===== src/rtl/axi_timer_pkg.sv =====
// Shared constants and types for the axi_timer peripheral.
// Register offsets, CTRL bit positions, bus FSM states and strobe merge.
package axi_timer_pkg;

  localparam int MEM_W = 32;

  localparam logic [2:0] TMR_CTRL   = 3'd0;
  localparam logic [2:0] TMR_STATUS = 3'd1;
  localparam logic [2:0] TMR_COUNT  = 3'd2;
  localparam logic [2:0] TMR_CMP    = 3'd3;
  localparam logic [2:0] TMR_PRESC  = 3'd4;

  localparam int CTRL_EN          = 0;
  localparam int CTRL_IRQ_EN      = 1;
  localparam int CTRL_AUTO_RELOAD = 2;

  typedef enum logic [1:0] {
    S_IDLE  = 2'd0,
    S_WACK  = 2'd1,
    S_RACK  = 2'd2,
    S_RDATA = 2'd3
  } tmr_state_e;

  function automatic logic [MEM_W-1:0] strb_merge(
    input logic [MEM_W-1:0] old_v,
    input logic [MEM_W-1:0] new_v,
    input logic [3:0]       strb
  );
    logic [MEM_W-1:0] r;
    r = old_v;
    for (int b = 0; b < 4; b++) begin
      if (strb[b]) r[8*b +: 8] = new_v[8*b +: 8];
    end
    return r;
  endfunction

endpackage


===== src/rtl/axi_timer_core.sv =====
// Timer datapath: prescaler, 32-bit counter, compare, sticky flag.
// Each register has its own write enable; byte strobes applied here.
module axi_timer_core
  import axi_timer_pkg::*;
#(
  parameter int PRESC_W = 16
) (
  input  logic               clk,
  input  logic               rst_n,
  input  logic               ctrl_we,
  input  logic               status_we,
  input  logic               count_we,
  input  logic               cmp_we,
  input  logic               presc_we,
  input  logic [MEM_W-1:0]   wdata,
  input  logic [3:0]         wstrb,
  output logic [2:0]         ctrl_o,
  output logic               flag_o,
  output logic [MEM_W-1:0]   count_o,
  output logic [MEM_W-1:0]   cmp_o,
  output logic [PRESC_W-1:0] presc_o,
  output logic               irq_o
);

  logic [2:0]         ctrl_q, ctrl_d;
  logic               flag_q, flag_d;
  logic [MEM_W-1:0]   count_q, count_d;
  logic [MEM_W-1:0]   cmp_q, cmp_d;
  logic [PRESC_W-1:0] presc_q, presc_d;
  logic [PRESC_W-1:0] psc_q, psc_d;
  logic               tick;
  logic               hit;

  always_comb begin
    tick = ctrl_q[CTRL_EN] && (psc_q == presc_q);
    hit  = tick && (count_q == cmp_q);

    psc_d = '0;
    if (ctrl_q[CTRL_EN] && !tick) psc_d = psc_q + 1'b1;

    // Bus write overrides whatever the tick computed.
    count_d = count_q;
    if (tick) begin
      if (hit && ctrl_q[CTRL_AUTO_RELOAD]) count_d = '0;
      else count_d = count_q + 32'd1;
    end
    if (count_we) count_d = strb_merge(count_q, wdata, wstrb);

    // A match in the same cycle as a clear keeps the flag set.
    flag_d = flag_q;
    if (status_we && wstrb[0] && wdata[0]) flag_d = 1'b0;
    if (hit) flag_d = 1'b1;

    ctrl_d = ctrl_q;
    if (ctrl_we && wstrb[0]) ctrl_d = wdata[2:0];

    cmp_d = cmp_q;
    if (cmp_we) cmp_d = strb_merge(cmp_q, wdata, wstrb);

    presc_d = presc_q;
    if (presc_we) begin
      for (int b = 0; b < PRESC_W; b++) begin
        if (wstrb[b/8]) presc_d[b] = wdata[b];
      end
    end
  end

  always_ff @(posedge clk) begin
    if (!rst_n) begin
      ctrl_q  <= '0;
      flag_q  <= 1'b0;
      count_q <= '0;
      cmp_q   <= '0;
      presc_q <= '0;
      psc_q   <= '0;
    end else begin
      ctrl_q  <= ctrl_d;
      flag_q  <= flag_d;
      count_q <= count_d;
      cmp_q   <= cmp_d;
      presc_q <= presc_d;
      psc_q   <= psc_d;
    end
  end

  assign ctrl_o  = ctrl_q;
  assign flag_o  = flag_q;
  assign count_o = count_q;
  assign cmp_o   = cmp_q;
  assign presc_o = presc_q;
  assign irq_o   = flag_q & ctrl_q[CTRL_IRQ_EN];

endmodule


===== src/rtl/axi_timer.sv =====
// AXI4-Lite (AW/W/AR/R) responder wrapping the timer core.
// Bus FSM with registered handshakes and the register read mux.
module axi_timer
  import axi_timer_pkg::*;
#(
  parameter int PRESC_W = 16
) (
  input  logic             clk,
  input  logic             rst_n,
  input  logic [MEM_W-1:0] tmr_axi_awaddr,
  input  logic             tmr_axi_awvalid,
  output logic             tmr_axi_awready,
  input  logic [MEM_W-1:0] tmr_axi_wdata,
  input  logic [3:0]       tmr_axi_wstrb,
  input  logic             tmr_axi_wvalid,
  output logic             tmr_axi_wready,
  input  logic [MEM_W-1:0] tmr_axi_araddr,
  input  logic             tmr_axi_arvalid,
  output logic             tmr_axi_arready,
  output logic [MEM_W-1:0] tmr_axi_rdata,
  output logic             tmr_axi_rvalid,
  input  logic             tmr_axi_rready,
  output logic             tmr_irq_o
);

  tmr_state_e         state_q;
  logic               awready_q;
  logic               wready_q;
  logic               arready_q;
  logic               rvalid_q;
  logic [MEM_W-1:0]   rdata_q;

  logic               wr_en;
  logic [2:0]         wr_off;
  logic [2:0]         rd_off;
  logic [MEM_W-1:0]   rd_val;

  logic [2:0]         ctrl;
  logic               flag;
  logic [MEM_W-1:0]   count;
  logic [MEM_W-1:0]   cmp;
  logic [PRESC_W-1:0] presc;

  logic unused_addr;
  assign unused_addr = ^{tmr_axi_awaddr[31:5], tmr_axi_awaddr[1:0],
                         tmr_axi_araddr[31:5], tmr_axi_araddr[1:0]};

  // Address and data are still held by the master during WACK/RACK.
  assign wr_en  = (state_q == S_WACK);
  assign wr_off = tmr_axi_awaddr[4:2];
  assign rd_off = tmr_axi_araddr[4:2];

  axi_timer_core #(
    .PRESC_W(PRESC_W)
  ) u_core (
    .clk      (clk),
    .rst_n    (rst_n),
    .ctrl_we  (wr_en && (wr_off == TMR_CTRL)),
    .status_we(wr_en && (wr_off == TMR_STATUS)),
    .count_we (wr_en && (wr_off == TMR_COUNT)),
    .cmp_we   (wr_en && (wr_off == TMR_CMP)),
    .presc_we (wr_en && (wr_off == TMR_PRESC)),
    .wdata    (tmr_axi_wdata),
    .wstrb    (tmr_axi_wstrb),
    .ctrl_o   (ctrl),
    .flag_o   (flag),
    .count_o  (count),
    .cmp_o    (cmp),
    .presc_o  (presc),
    .irq_o    (tmr_irq_o)
  );

  always_comb begin
    rd_val = '0;
    case (rd_off)
      TMR_CTRL:   rd_val = {29'd0, ctrl};
      TMR_STATUS: rd_val = {31'd0, flag};
      TMR_COUNT:  rd_val = count;
      TMR_CMP:    rd_val = cmp;
      TMR_PRESC:  rd_val = MEM_W'(presc);
      default:    rd_val = '0;
    endcase
  end

  always_ff @(posedge clk) begin
    if (!rst_n) begin
      state_q   <= S_IDLE;
      awready_q <= 1'b0;
      wready_q  <= 1'b0;
      arready_q <= 1'b0;
      rvalid_q  <= 1'b0;
      rdata_q   <= '0;
    end else begin
      awready_q <= 1'b0;
      wready_q  <= 1'b0;
      arready_q <= 1'b0;
      unique case (state_q)
        S_IDLE: begin
          if (tmr_axi_awvalid && tmr_axi_wvalid) begin
            state_q   <= S_WACK;
            awready_q <= 1'b1;
            wready_q  <= 1'b1;
          end else if (tmr_axi_arvalid) begin
            state_q   <= S_RACK;
            arready_q <= 1'b1;
          end
        end
        S_WACK: state_q <= S_IDLE;
        S_RACK: begin
          state_q  <= S_RDATA;
          rvalid_q <= 1'b1;
          rdata_q  <= rd_val;
        end
        S_RDATA: begin
          if (tmr_axi_rready) begin
            state_q  <= S_IDLE;
            rvalid_q <= 1'b0;
          end
        end
        default: state_q <= S_IDLE;
      endcase
    end
  end

  assign tmr_axi_awready = awready_q;
  assign tmr_axi_wready  = wready_q;
  assign tmr_axi_arready = arready_q;
  assign tmr_axi_rvalid  = rvalid_q;
  assign tmr_axi_rdata   = rdata_q;

endmodule


===== config.mk =====
export PLATFORM = asap7
export DESIGN_NAME = axi_timer
export DESIGN_NICKNAME = d
export VERILOG_FILES = /design/src/rtl/axi_timer_pkg.sv /design/src/rtl/axi_timer_core.sv /design/src/rtl/axi_timer.sv
export SDC_FILE = /design/constraint.sdc
export NUM_CORES = 1
export LEC_CHECK = 0
export BUFFER_PORTS_ARGS = -buffer_cell BUFx2_ASAP7_75t_R
export CAP_MARGIN = 10
export CORE_ASPECT_RATIO = 0.6
export CORE_MARGIN = 1.5
export CORE_UTILIZATION = 55
export CORNER = TC
export DETAILED_ROUTE_END_ITERATION = 12
export PLACE_DENSITY = 0.79
export SYNTH_ARGS = -nofsm -noshare
export SYNTH_HDL_FRONTEND = slang
export SYNTH_SLANG_ARGS = --single-unit

===== constraint.sdc =====
# times in ps, capacitances in fF
create_clock -name clk -period 500 [get_ports clk]
set_input_delay 50 -clock clk [delete_from_list [all_inputs] [get_ports clk]]
set_output_delay 50 -clock clk [all_outputs]
set_load 3 [all_outputs]

==> key figures, run 1 <==
Run status
  – Outcome: finished clean

Clocking
  – Root Driver: BUFx4
  – Setup repair bufs after CTS: 0
  – Worst-skew pair later-pin latency: 86 ps
  – Clock buffer depth: 2
  – TritonCTS Sinks: 137
  – Worst-path clk slew: 14 ps
  – CTS tree: done
  – Number of buffers created by CTS: 17
  – H-Tree Depth: 4

Floorplan
  – Die Y: 13.9 µm
  – I/O pin total: 143
  – Die Area: 294 µm²
  – Row count: 39
  – Die W: 21.2 µm
  – Initial Utilization: 57.0%
  – Core area: 191 µm²

Global route
  – Number of global-route vias before repair: 7,238
  – GRT overflow: 0
  – First-pass GRT wire length: 3890 µm
  – Largest net degree at the start of global routing: 53
  – All-Layer GR Usage: 10.2%

Synthesis
  – Register area share after synthesis: 36.7%
  – Synth cell types: 31
  – Syn Area/Cell: 0.132 µm²
  – Synthesized instance count: 823
  – Register bit total from synthesis: 137
  – Yosys warning total: 1
  – Synth area leader: DFFHQNx1
  – Mapped cell area: 109 µm²
  – Top cell type's share of synthesized area: 36.7%
  – Top cells by area, synth: DFFHQNx1 37%, OA211x2 11%, NAND2x1 8.2%
  – Mapped Nets: 929

Critical path
  – Reg-to-reg slack, setup: 65 ps
  – Type of origin of the critical path: flip-flop
  – Worst r2r dst: u_core.count_o[29]
  – Setup crit end kind: flip-flop
  – FF-to-FF path depth: 7
  – WP data required: 569 ps
  – Critical-path maximum fanout: 7
  – Data arrival, critical path: 504 ps
  – Reg-to-Reg Start: u_core.count_o[1]
  – Critical path type: reg -> reg

Min path
  – Hold Path Origin: tmr_axi_wdata[4]
  – Worst min path class: in -> reg
  – Hold Path Sink: u_core.presc_o[4]
  – WHS Path Cells: 2

Route
  – DRT Pass-1 Iters: 4
  – Routed wire length: 2540 µm
  – Post-route ant nets: 0
  – Routed vias/inst: 8.48
  – DRC: 0
  – Vias: 8,333
  – Iteration-0 DRC Markers: 270
  – Drt wl/cell: 2.58 µm

STA
  – Final period util: 87.0%
  – WHS: 4.75 ps
  – Setup TNS: 0 ps
  – Final setup viols: 0
  – Peak Freq: 2.30 GHz
  – Final Hold Vio Count: 0
  – Relative slew slack: 40.7%
  – Clk_skew: 8.10 ps
  – Max Slew Vio Count: 0
  – RSZ-0062 raised after global routing: false
  – Actual slew at the worst max-slew pin: 190 ps
  – Tmin final: 435 ps

Pwr
  – Max rail drop VDD: 2910 µV
  – Leak pwr: 0.119 µW
  – Power density over the cells: 6740 nW/µm²

Final layout
  – Share of post-route cells with drive strength above 1: 42.9%
  – Fin nets: 999
  – Fill cells: 937
  – Most common cell after layout, fill and taps aside: DFFHQNx1
  – Most frequent cells in the layout: 137 x DFFHQNx1, 117 x BUFx2, 106 x OA211x2, 102 x NAND2x1, 64 x INVx1
  – Ant diodes: 0
  – Area Growth Syn to Fin: 10.5%

Placed design
  – DP HPWL: 1870 µm
  – Placer Congestion: 0.606
  – I/O Buffers: 84

Job
  – Max_cap viols: 0
## cell usage after synthesis
| cell | n |
|---|---|
| OA22x2 | 16 |
| OR3x2 | 1 |
| INVx1 | 64 |
| XNOR2x2 | 36 |
| NOR2x1 | 7 |
| OA211x2 | 106 |
| OR5x1 | 5 |
| OR3x1 | 16 |
| AO221x1 | 12 |
| BUFx6f | 1 |
| AO32x1 | 6 |
| AO22x1 | 3 |
| AND5x1 | 6 |
| BUFx2 | 70 |
| OA21x2 | 13 |
| OAI22x1 | 18 |
| AND3x1 | 32 |
| DFFHQNx1 | 137 |
| OR2x2 | 18 |
| AND2x2 | 13 |
| NAND2x1 | 102 |
| BUFx3 | 3 |
| OA222x2 | 3 |
| OR4x1 | 15 |
| XOR2x2 | 25 |
| AND4x1 | 11 |
| AO21x1 | 54 |
| AOI21x1 | 6 |
| AND3x2 | 1 |
| OAI21x1 | 22 |
| AOI221x1 | 1 |
## area by class of cell
class | instances | area, µm² | share of cell area, %
clock buffers | 28 | 5.23 | 4.35
well taps | 78 | 2.27 | 1.89
flip-flops and latches | 137 | 39.9 | 33.2
clock inverters | 3 | 0.219 | 0.182
multi-input cells | 548 | 60.6 | 50.4
repair buffers | 125 | 9.26 | 7.70
inverters | 64 | 2.80 | 2.33
## sequential cells by signal, summed over array words and instances, names as in the netlist, 2 cells and up
name	cells
u_core.cmp_o	32
state_q	2
u_core.count_o	32
u_core.presc_o	16
tmr_axi_rdata	32
u_core.ctrl_o	3
u_core.psc_q	16
## worst max path at each step
stage / start / end / depth (start not counted)
floorplan: u_core.count_o[3] / u_core.count_o[29] / 8
global placement: u_core.count_o[1] / u_core.count_o[29] / 7
detailed placement: u_core.count_o[1] / u_core.count_o[29] / 7
CTS: u_core.count_o[1] / u_core.count_o[29] / 7
global route: u_core.count_o[1] / u_core.count_o[29] / 7
finish: u_core.count_o[1] / u_core.count_o[29] / 7
## routing by layer
| layer | up-vias | wire, µm | GRT usage, % |
|---|---|---|---|
| M5 | 0 | 53 | 1.95 |
| M3 | 713 | 1060 | 17.6 |
| M1 | 3066 | - | - |
| M4 | 73 | 377 | 4.21 |
| M2 | 4481 | 1040 | 26.5 |
| M7 | - | 0 | 0 |
| M6 | 0 | 0 | 0 |
## power by group
part           leakage (µW)  total [µW]  switching (µW)  internal (µW)
Clock               0.00789         342             128            213
Sequential           0.0302         356            9.39            346
Combinational        0.0807         113            58.0           55.1
## per-stage QoR
step | cell area, µm² | total power (µW) | setup WS, ps | std cells | util, %
global placement | 113 | 473 | 69.3 | 921 | 58.9
CTS | 120 | 810 | 70.4 | 972 | 62.6
floorplan | 109 | 449 | 98.0 | 823 | -
detailed placement | 113 | 474 | 70.3 | 921 | 58.9
global route | 120 | 828 | 57.3 | 983 | 63.0
finish | 120 | 811 | 65.1 | 983 | 63.0
## logic make-up (layout without fill, tap and decap cells)
kind of cell / count (synthesis) / after routing / synth area share, %
compound gates: 260 / 260 / 27.8
xor+xnor: 61 / 61 / 8.99
simple gates: 227 / 227 / 18.9
buf+inv: 138 / 220 / 7.64
flops: 137 / 137 / 36.7
## worst max-delay path, stage by stage (launching register included)
cell      delay, ps
DFFHQNx1         71
OR5x1            68
OR5x1            75
OR3x2            57
OR5x1            58
XOR2x2           38
AO221x1          24
AND3x2           28
## what timing repair did
item,CTS,global route
hold buffers,20,11
hold endpoints to repair,22,17
gates resized for setup,0,0
Power figures use the tool's default switching activity.
==> run 2, diff against run 1 <==
--- a/config.mk
+++ b/config.mk
@@ -13,6 +13,7 @@
 export CORNER = TC
 export DETAILED_ROUTE_END_ITERATION = 12
 export PLACE_DENSITY = 0.79
+export RECOVER_POWER = 50
 export SYNTH_ARGS = -nofsm -noshare
 export SYNTH_HDL_FRONTEND = slang
 export SYNTH_SLANG_ARGS = --single-unit
==> constraint.sdc (replaced) <==
# times in ps, capacitances in fF
create_clock -name clk -period 500 [get_ports clk]
set_input_delay 25 -clock clk [delete_from_list [all_inputs] [get_ports clk]]
set_output_delay 25 -clock clk [all_outputs]
set_load 3 [all_outputs]
==> key figures, run 2 (synthesized netlist as in run 1, its figures left out) <==
Run status
  – Outcome: finished clean (unchanged)

Route
  – Iteration-0 DRC Markers: 305 (was 270)
  – DRC: 0 (unchanged)
  – Routed vias/inst: 8.30 (was 8.48)
  – Vias: 8,557 (was 8,333)
  – DRT Pass-1 Iters: 4 (unchanged)
  – Routed wire length: 2690 µm (was 2540 µm)
  – Post-route ant nets: 0 (unchanged)
  – Drt wl/cell: 2.61 µm (was 2.58 µm)

Pwr
  – Sw Pwr: 207 µW (was 196 µW)
  – Clock power frac: 46.5% (was 42.2%)
  – Max rail drop VDD: 3050 µV (was 2910 µV)
  – Cell-internal power: 682 µW (was 615 µW)
  – Gate power share: 13.5% (was 14.0%)
  – Leak pwr: 0.124 µW (was 0.119 µW)
  – Power density over the cells: 7110 nW/µm² (was 6740 nW/µm²)
  – Net Sw Frac: 23.3% (was 24.1%)
  – Sequential share of power: 40.0% (was 43.9%)

Floorplan
  – Die W: 21.2 µm (unchanged)
  – Core area: 191 µm² (unchanged)
  – I/O pin total: 143 (unchanged)
  – Die Y: 13.9 µm (unchanged)
  – Row count: 39 (unchanged)
  – Initial Utilization: 57.0% (unchanged)
  – Die Area: 294 µm² (unchanged)

Critical path
  – Critical-path cell list: OR5x1, OR5x1, OR3x2, OR5x1, XOR2x2, AO221x1, AND3x2 (unchanged)
  – Type of origin of the critical path: flip-flop (unchanged)
  – Critical path type: reg -> reg (unchanged)
  – Crit-path slowest cell: OR5x1 (unchanged)
  – Crit path buffers/inverters: 0 (unchanged)
  – CP top delay family: simple AND/OR/NAND/NOR gates (unchanged)
  – WP data required: 570 ps (was 569 ps)
  – Data arrival, critical path: 509 ps (was 504 ps)
  – Setup crit end kind: flip-flop (unchanged)
  – Critical-path maximum fanout: 7 (unchanged)
  – CP max stage delay: 76 ps (was 75 ps)
  – Most used cell, CP: OR5x1 (unchanged)

Final layout
  – Most frequent cells in the layout: 166 x BUFx2, 137 x DFFHQNx1, 106 x OA211x2, 102 x NAND2x1, 64 x INVx1 (was 137 x DFFHQNx1, 117 x BUFx2, 106 x OA211x2, 102 x NAND2x1, 64 x INVx1)
  – Share of post-route cells with drive strength above 1: 45.8% (was 42.9%)
  – Fin nets: 1,046 (was 999)
  – Post-route cell area: 125 µm² (was 120 µm²)
  – Most common cell after layout, fill and taps aside: BUFx2 (was DFFHQNx1)
  – Area Growth Syn to Fin: 14.9% (was 10.5%)
  – Ant diodes: 0 (unchanged)
  – Fill cells: 934 (was 937)

STA
  – Post-layout worst setup margin: 60.6 ps (was 65.1 ps)
  – Max Slew Vio Count: 0 (unchanged)
  – Relative slew slack: 38.0% (was 40.7%)
  – Actual slew at the worst max-slew pin: 198 ps (was 190 ps)
  – Final period util: 87.9% (was 87.0%)
  – Final setup viols: 0 (unchanged)
  – Setup TNS: 0 ps (unchanged)
  – RSZ-0062 raised after global routing: false (unchanged)
  – Tmin final: 439 ps (was 435 ps)
  – Final Hold Vio Count: 0 (unchanged)
  – Peak Freq: 2.28 GHz (was 2.30 GHz)
  – Clk_skew: 6.13 ps (was 8.10 ps)

Job
  – Max_cap viols: 0 (unchanged)

Clocking
  – Worst-skew pair later-pin latency: 86 ps (about the same)
  – CTS tree: done (unchanged)
  – H-Tree Depth: 4 (unchanged)
  – Worst-path clk slew: 15 ps (was 14 ps)
  – Root Driver: BUFx4 (unchanged)
  – Post_cts resized: 0 (unchanged)
  – TritonCTS Sinks: 137 (unchanged)
  – Setup repair bufs after CTS: 0 (unchanged)
  – Clock buffer depth: 2 (unchanged)
  – Number of buffers created by CTS: 17 (unchanged)

Placed design
  – Placed Area: 113 µm² (about the same)
  – DP HPWL: 1880 µm (was 1870 µm)
  – Pre-CTS worst setup slack: 67.2 ps (was 70.3 ps)
  – I/O Buffers: 84 (unchanged)
  – Placer Congestion: 0.597 (was 0.606)

Min path
  – Worst min path class: in -> reg (unchanged)

Global route
  – Number of global-route vias before repair: 7,537 (was 7,238)
  – All-Layer GR Usage: 10.9% (was 10.2%)
  – GRT overflow: 0 (unchanged)
  – Largest net degree at the start of global routing: 49 (was 53)
  – First-pass GRT wire length: 4110 µm (was 3890 µm)
-- run 2: final cells by class --
class | instances | area (µm²) | area share (%)
Multi-Input combinational cell | 548 | 60.6 | 48.5
Tap cell | 78 | 2.27 | 1.82
Sequential cell | 137 | 39.9 | 32.0
Clock buffer | 28 | 6.47 | 5.18
Timing Repair Buffer | 172 | 12.6 | 10.1
Clock inverter | 4 | 0.292 | 0.233
Inverter | 64 | 2.80 | 2.24
-- run 2: per-stage QoR --
step | utilization [%] | cells | hold WS, ps | total power [µW]
global placement | 59.0 | 922 | 53.2 | 473
detailed placement | 59.0 | 922 | 53.9 | 475
global route | 65.4 | 1031 | 1.29 | 903
finish | 65.4 | 1031 | 3.25 | 889
floorplan | - | 823 | 34.6 | 449
CTS | 65.4 | 1029 | 0.109 | 887
-- run 2: metal layers --
layer	global-route usage, %	wire (µm)	up-vias
M1	-	-	3161
M2	27.5	1040	4589
M3	19.5	1170	748
M4	4.10	424	59
M5	2.16	62	0
M6	0	0	0
M7	0	0	-
-- run 2: worst paths after layout --
path,from,to,slack [ps],cells past startpoint
max reg2reg,u_core.count_o[1],u_core.count_o[29],61,7
max,u_core.count_o[1],u_core.count_o[29],61,7
min,tmr_axi_wdata[31],u_core.count_o[31],3,4
min reg2reg,tmr_axi_rvalid,tmr_axi_rvalid,68,2
-- run 2: power groups by stage --
| stage | logic, µW | registers [µW] | clock network [µW] |
|---|---|---|---|
| after detailed placement | 109 | 366 | 0 |
| after global placement | 107 | 366 | 0 |
| after global routing | 125 | 356 | 422 |
| after CTS | 119 | 356 | 412 |
| after floorplan | 87.7 | 362 | 0 |
| final | 120 | 356 | 413 |
-- run 2: worst register-to-register path: stages, from the launching register on --
cell	delay, ps
DFFHQNx1	71
OR5x1	68
OR5x1	77
OR3x2	59
OR5x1	60
XOR2x2	39
AO221x1	23
AND3x2	28
-- run 2: what timing repair did --
item	4_1_cts	5_1_grt
hold buffers	75	2
hold endpoints to repair	77	2
endpoints found under the setup margin	0	0
==> run 3, diff against run 2 <==
==> constraint.sdc (replaced) <==
# times in ps, capacitances in fF
create_clock -name clk -period 550 [get_ports clk]
set_input_delay 27.5 -clock clk [delete_from_list [all_inputs] [get_ports clk]]
set_output_delay 27.5 -clock clk [all_outputs]
set_load 3 [all_outputs]
==> key figures, run 3 (synthesized netlist as in run 1, its figures left out) <==
Placed design
  – Placer Congestion: 0.579 (was 0.597)
  – I/O Buffers: 84 (unchanged)
  – DP HPWL: 1860 µm (was 1880 µm)
  – Placed cells: 916 (was 922)

Global route
  – First-pass GRT wire length: 4040 µm (was 4110 µm)
  – Number of global-route vias before repair: 7,480 (was 7,537)
  – All-Layer GR Usage: 10.7% (was 10.9%)
  – Largest net degree at the start of global routing: 70 (was 49)
  – GRT overflow: 0 (unchanged)

Route
  – DRT Pass-1 Iters: 4 (unchanged)
  – Iteration-0 DRC Markers: 243 (was 305)
  – Post-route ant nets: 0 (unchanged)
  – Vias: 8,582 (was 8,557)
  – Drt wl/cell: 2.60 µm (was 2.61 µm)
  – Routed wire length: 2660 µm (was 2690 µm)
  – DRC: 0 (unchanged)
  – Routed vias/inst: 8.38 (was 8.30)

Pwr
  – Cell-internal power: 567 µW (was 682 µW)
  – Clock power frac: 42.4% (was 46.5%)
  – Sw Pwr: 182 µW (was 207 µW)
  – Gate power share: 14.4% (was 13.5%)
  – Sequential share of power: 43.2% (was 40.0%)
  – Overall Power: 749 µW (was 889 µW)
  – Leak pwr: 0.121 µW (was 0.124 µW)
  – Net Sw Frac: 24.3% (was 23.3%)
  – Power density over the cells: 6080 nW/µm² (was 7110 nW/µm²)
  – Max rail drop VDD: 2320 µV (was 3050 µV)

Critical path
  – Reg-to-reg slack, setup: 111 ps (was 61 ps)
  – Type of origin of the critical path: flip-flop (unchanged)
  – Data arrival, critical path: 509 ps (about the same)
  – Critical path type: reg -> reg (unchanged)
  – Critical-path maximum fanout: 7 (unchanged)
  – Reg-to-Reg Start: u_core.count_o[0] (was u_core.count_o[1])
  – FF-to-FF path depth: 7 (unchanged)
  – CP startpoint: u_core.count_o[0] (was u_core.count_o[1])
  – WP data required: 620 ps (was 570 ps)
  – Setup crit end kind: flip-flop (unchanged)
  – Worst r2r dst: u_core.count_o[29] (unchanged)

Clocking
  – H-Tree Depth: 4 (unchanged)
  – CTS tree: done (unchanged)
  – Clock buffer depth: 2 (unchanged)
  – TritonCTS Sinks: 137 (unchanged)
  – Worst-skew pair later-pin latency: 86 ps (about the same)
  – Worst-path clk slew: 14 ps (was 15 ps)
  – Number of buffers created by CTS: 17 (unchanged)
  – Root Driver: BUFx4 (unchanged)
  – Setup repair bufs after CTS: 0 (unchanged)

STA
  – Final period util: 79.8% (was 87.9%)
  – Clk_skew: 5.82 ps (was 6.13 ps)
  – Tmin final: 439 ps (about the same)
  – Actual slew at the worst max-slew pin: 245 ps (was 198 ps)
  – Final Hold Vio Count: 0 (unchanged)
  – Final setup viols: 0 (unchanged)
  – Max Slew Vio Count: 0 (unchanged)
  – Relative slew slack: 23.5% (was 38.0%)
  – Setup TNS: 0 ps (unchanged)
  – Peak Freq: 2.28 GHz (about the same)
  – RSZ-0062 raised after global routing: false (unchanged)

Final layout
  – Share of post-route cells with drive strength above 1: 45.3% (was 45.8%)
  – Most frequent cells in the layout: 167 x BUFx2, 137 x DFFHQNx1, 106 x OA211x2, 102 x NAND2x1, 64 x INVx1 (was 166 x BUFx2, 137 x DFFHQNx1, 106 x OA211x2, 102 x NAND2x1, 64 x INVx1)
  – Area Growth Syn to Fin: 13.3% (was 14.9%)
  – Ant diodes: 0 (unchanged)
  – Fin cells: 1,024 (was 1,031)
  – Most common cell after layout, fill and taps aside: BUFx2 (unchanged)
  – Fin nets: 1,039 (was 1,046)

Floorplan
  – Die Area: 294 µm² (unchanged)
  – Die Y: 13.9 µm (unchanged)
  – Die W: 21.2 µm (unchanged)
  – Row count: 39 (unchanged)
  – Core area: 191 µm² (unchanged)
  – Initial Utilization: 57.0% (unchanged)
  – I/O pin total: 143 (unchanged)

Min path
  – Hold Path Sink: u_core.count_o[26] (was u_core.count_o[31])
  – WHS Path Cells: 4 (unchanged)
  – Worst min path class: in -> reg (unchanged)
  – Hold Path Origin: tmr_axi_wdata[26] (was tmr_axi_wdata[31])

Run status
  – Outcome: finished clean (unchanged)

Job
  – Max_cap viols: 0 (unchanged)
-- run 3: final cells by class --
| cell class | count | area, µm² |
|---|---|---|
| clock buffers | 29 | 5.37 |
| clock inverters | 3 | 0.219 |
| fillers | 933 | 67.7 |
| inverters | 64 | 2.80 |
| multi-input cells | 548 | 60.6 |
| flip-flops and latches | 137 | 39.9 |
| well taps | 78 | 2.27 |
| repair buffers | 165 | 12.1 |
-- run 3: worst max path at each step --
stage / end / slack (ps) / cells past startpoint
after floorplan: u_core.count_o[29] / 148 / 8
after global placement: u_core.count_o[29] / 117 / 7
after detailed placement: u_core.count_o[29] / 114 / 7
after CTS: u_core.count_o[29] / 113 / 7
after global routing: u_core.count_o[29] / 101 / 7
final: u_core.count_o[29] / 111 / 7
-- run 3: metrics by stage --
| step | utilization (%) | setup WS (ps) | hold WS, ps | instance area (µm²) |
|---|---|---|---|---|
| after floorplan | - | 148 | 37.1 | 109 |
| after global placement | 58.7 | 117 | 55.8 | 112 |
| after detailed placement | 58.7 | 114 | 56.1 | 112 |
| after CTS | 64.5 | 113 | 0.988 | 123 |
| after global routing | 64.5 | 101 | 0.458 | 123 |
| final | 64.5 | 111 | 1.94 | 123 |
-- run 3: routing by layer --
| metal | vias to the layer above | global-route usage, % | routed length [µm] |
|---|---|---|---|
| M4 | 76 | 3.20 | 420 |
| M1 | 3147 | - | - |
| M7 | - | 0 | 0 |
| M3 | 823 | 19.3 | 1160 |
| M6 | 0 | 0 | 0 |
| M2 | 4534 | 27.6 | 1010 |
| M5 | 2 | 2.13 | 64 |
-- run 3: timing repair --
| item | 4_1_cts | 5_1_grt |
|---|---|---|
| endpoints found under the hold margin | 72 | 1 |
| hold buffers | 75 | 1 |
| resized for setup | 0 | 0 |
-- run 3: critical path: stages, from the launching register on --
cell and delay, ps:
DFFHQNx1 75, OR5x1 67, OR5x1 75, OR3x2 57
OR5x1 57, XOR2x2 37, AO221x1 23, AND3x2 28
-- run 3: power by group through the flow --
stage,Combinational [µW],Clock [µW],Sequential (µW)
finish,108,317,324
global route,113,326,324
CTS,107,316,324
detailed placement,97.9,0,333
global placement,96.3,0,333
floorplan,79.7,0,329
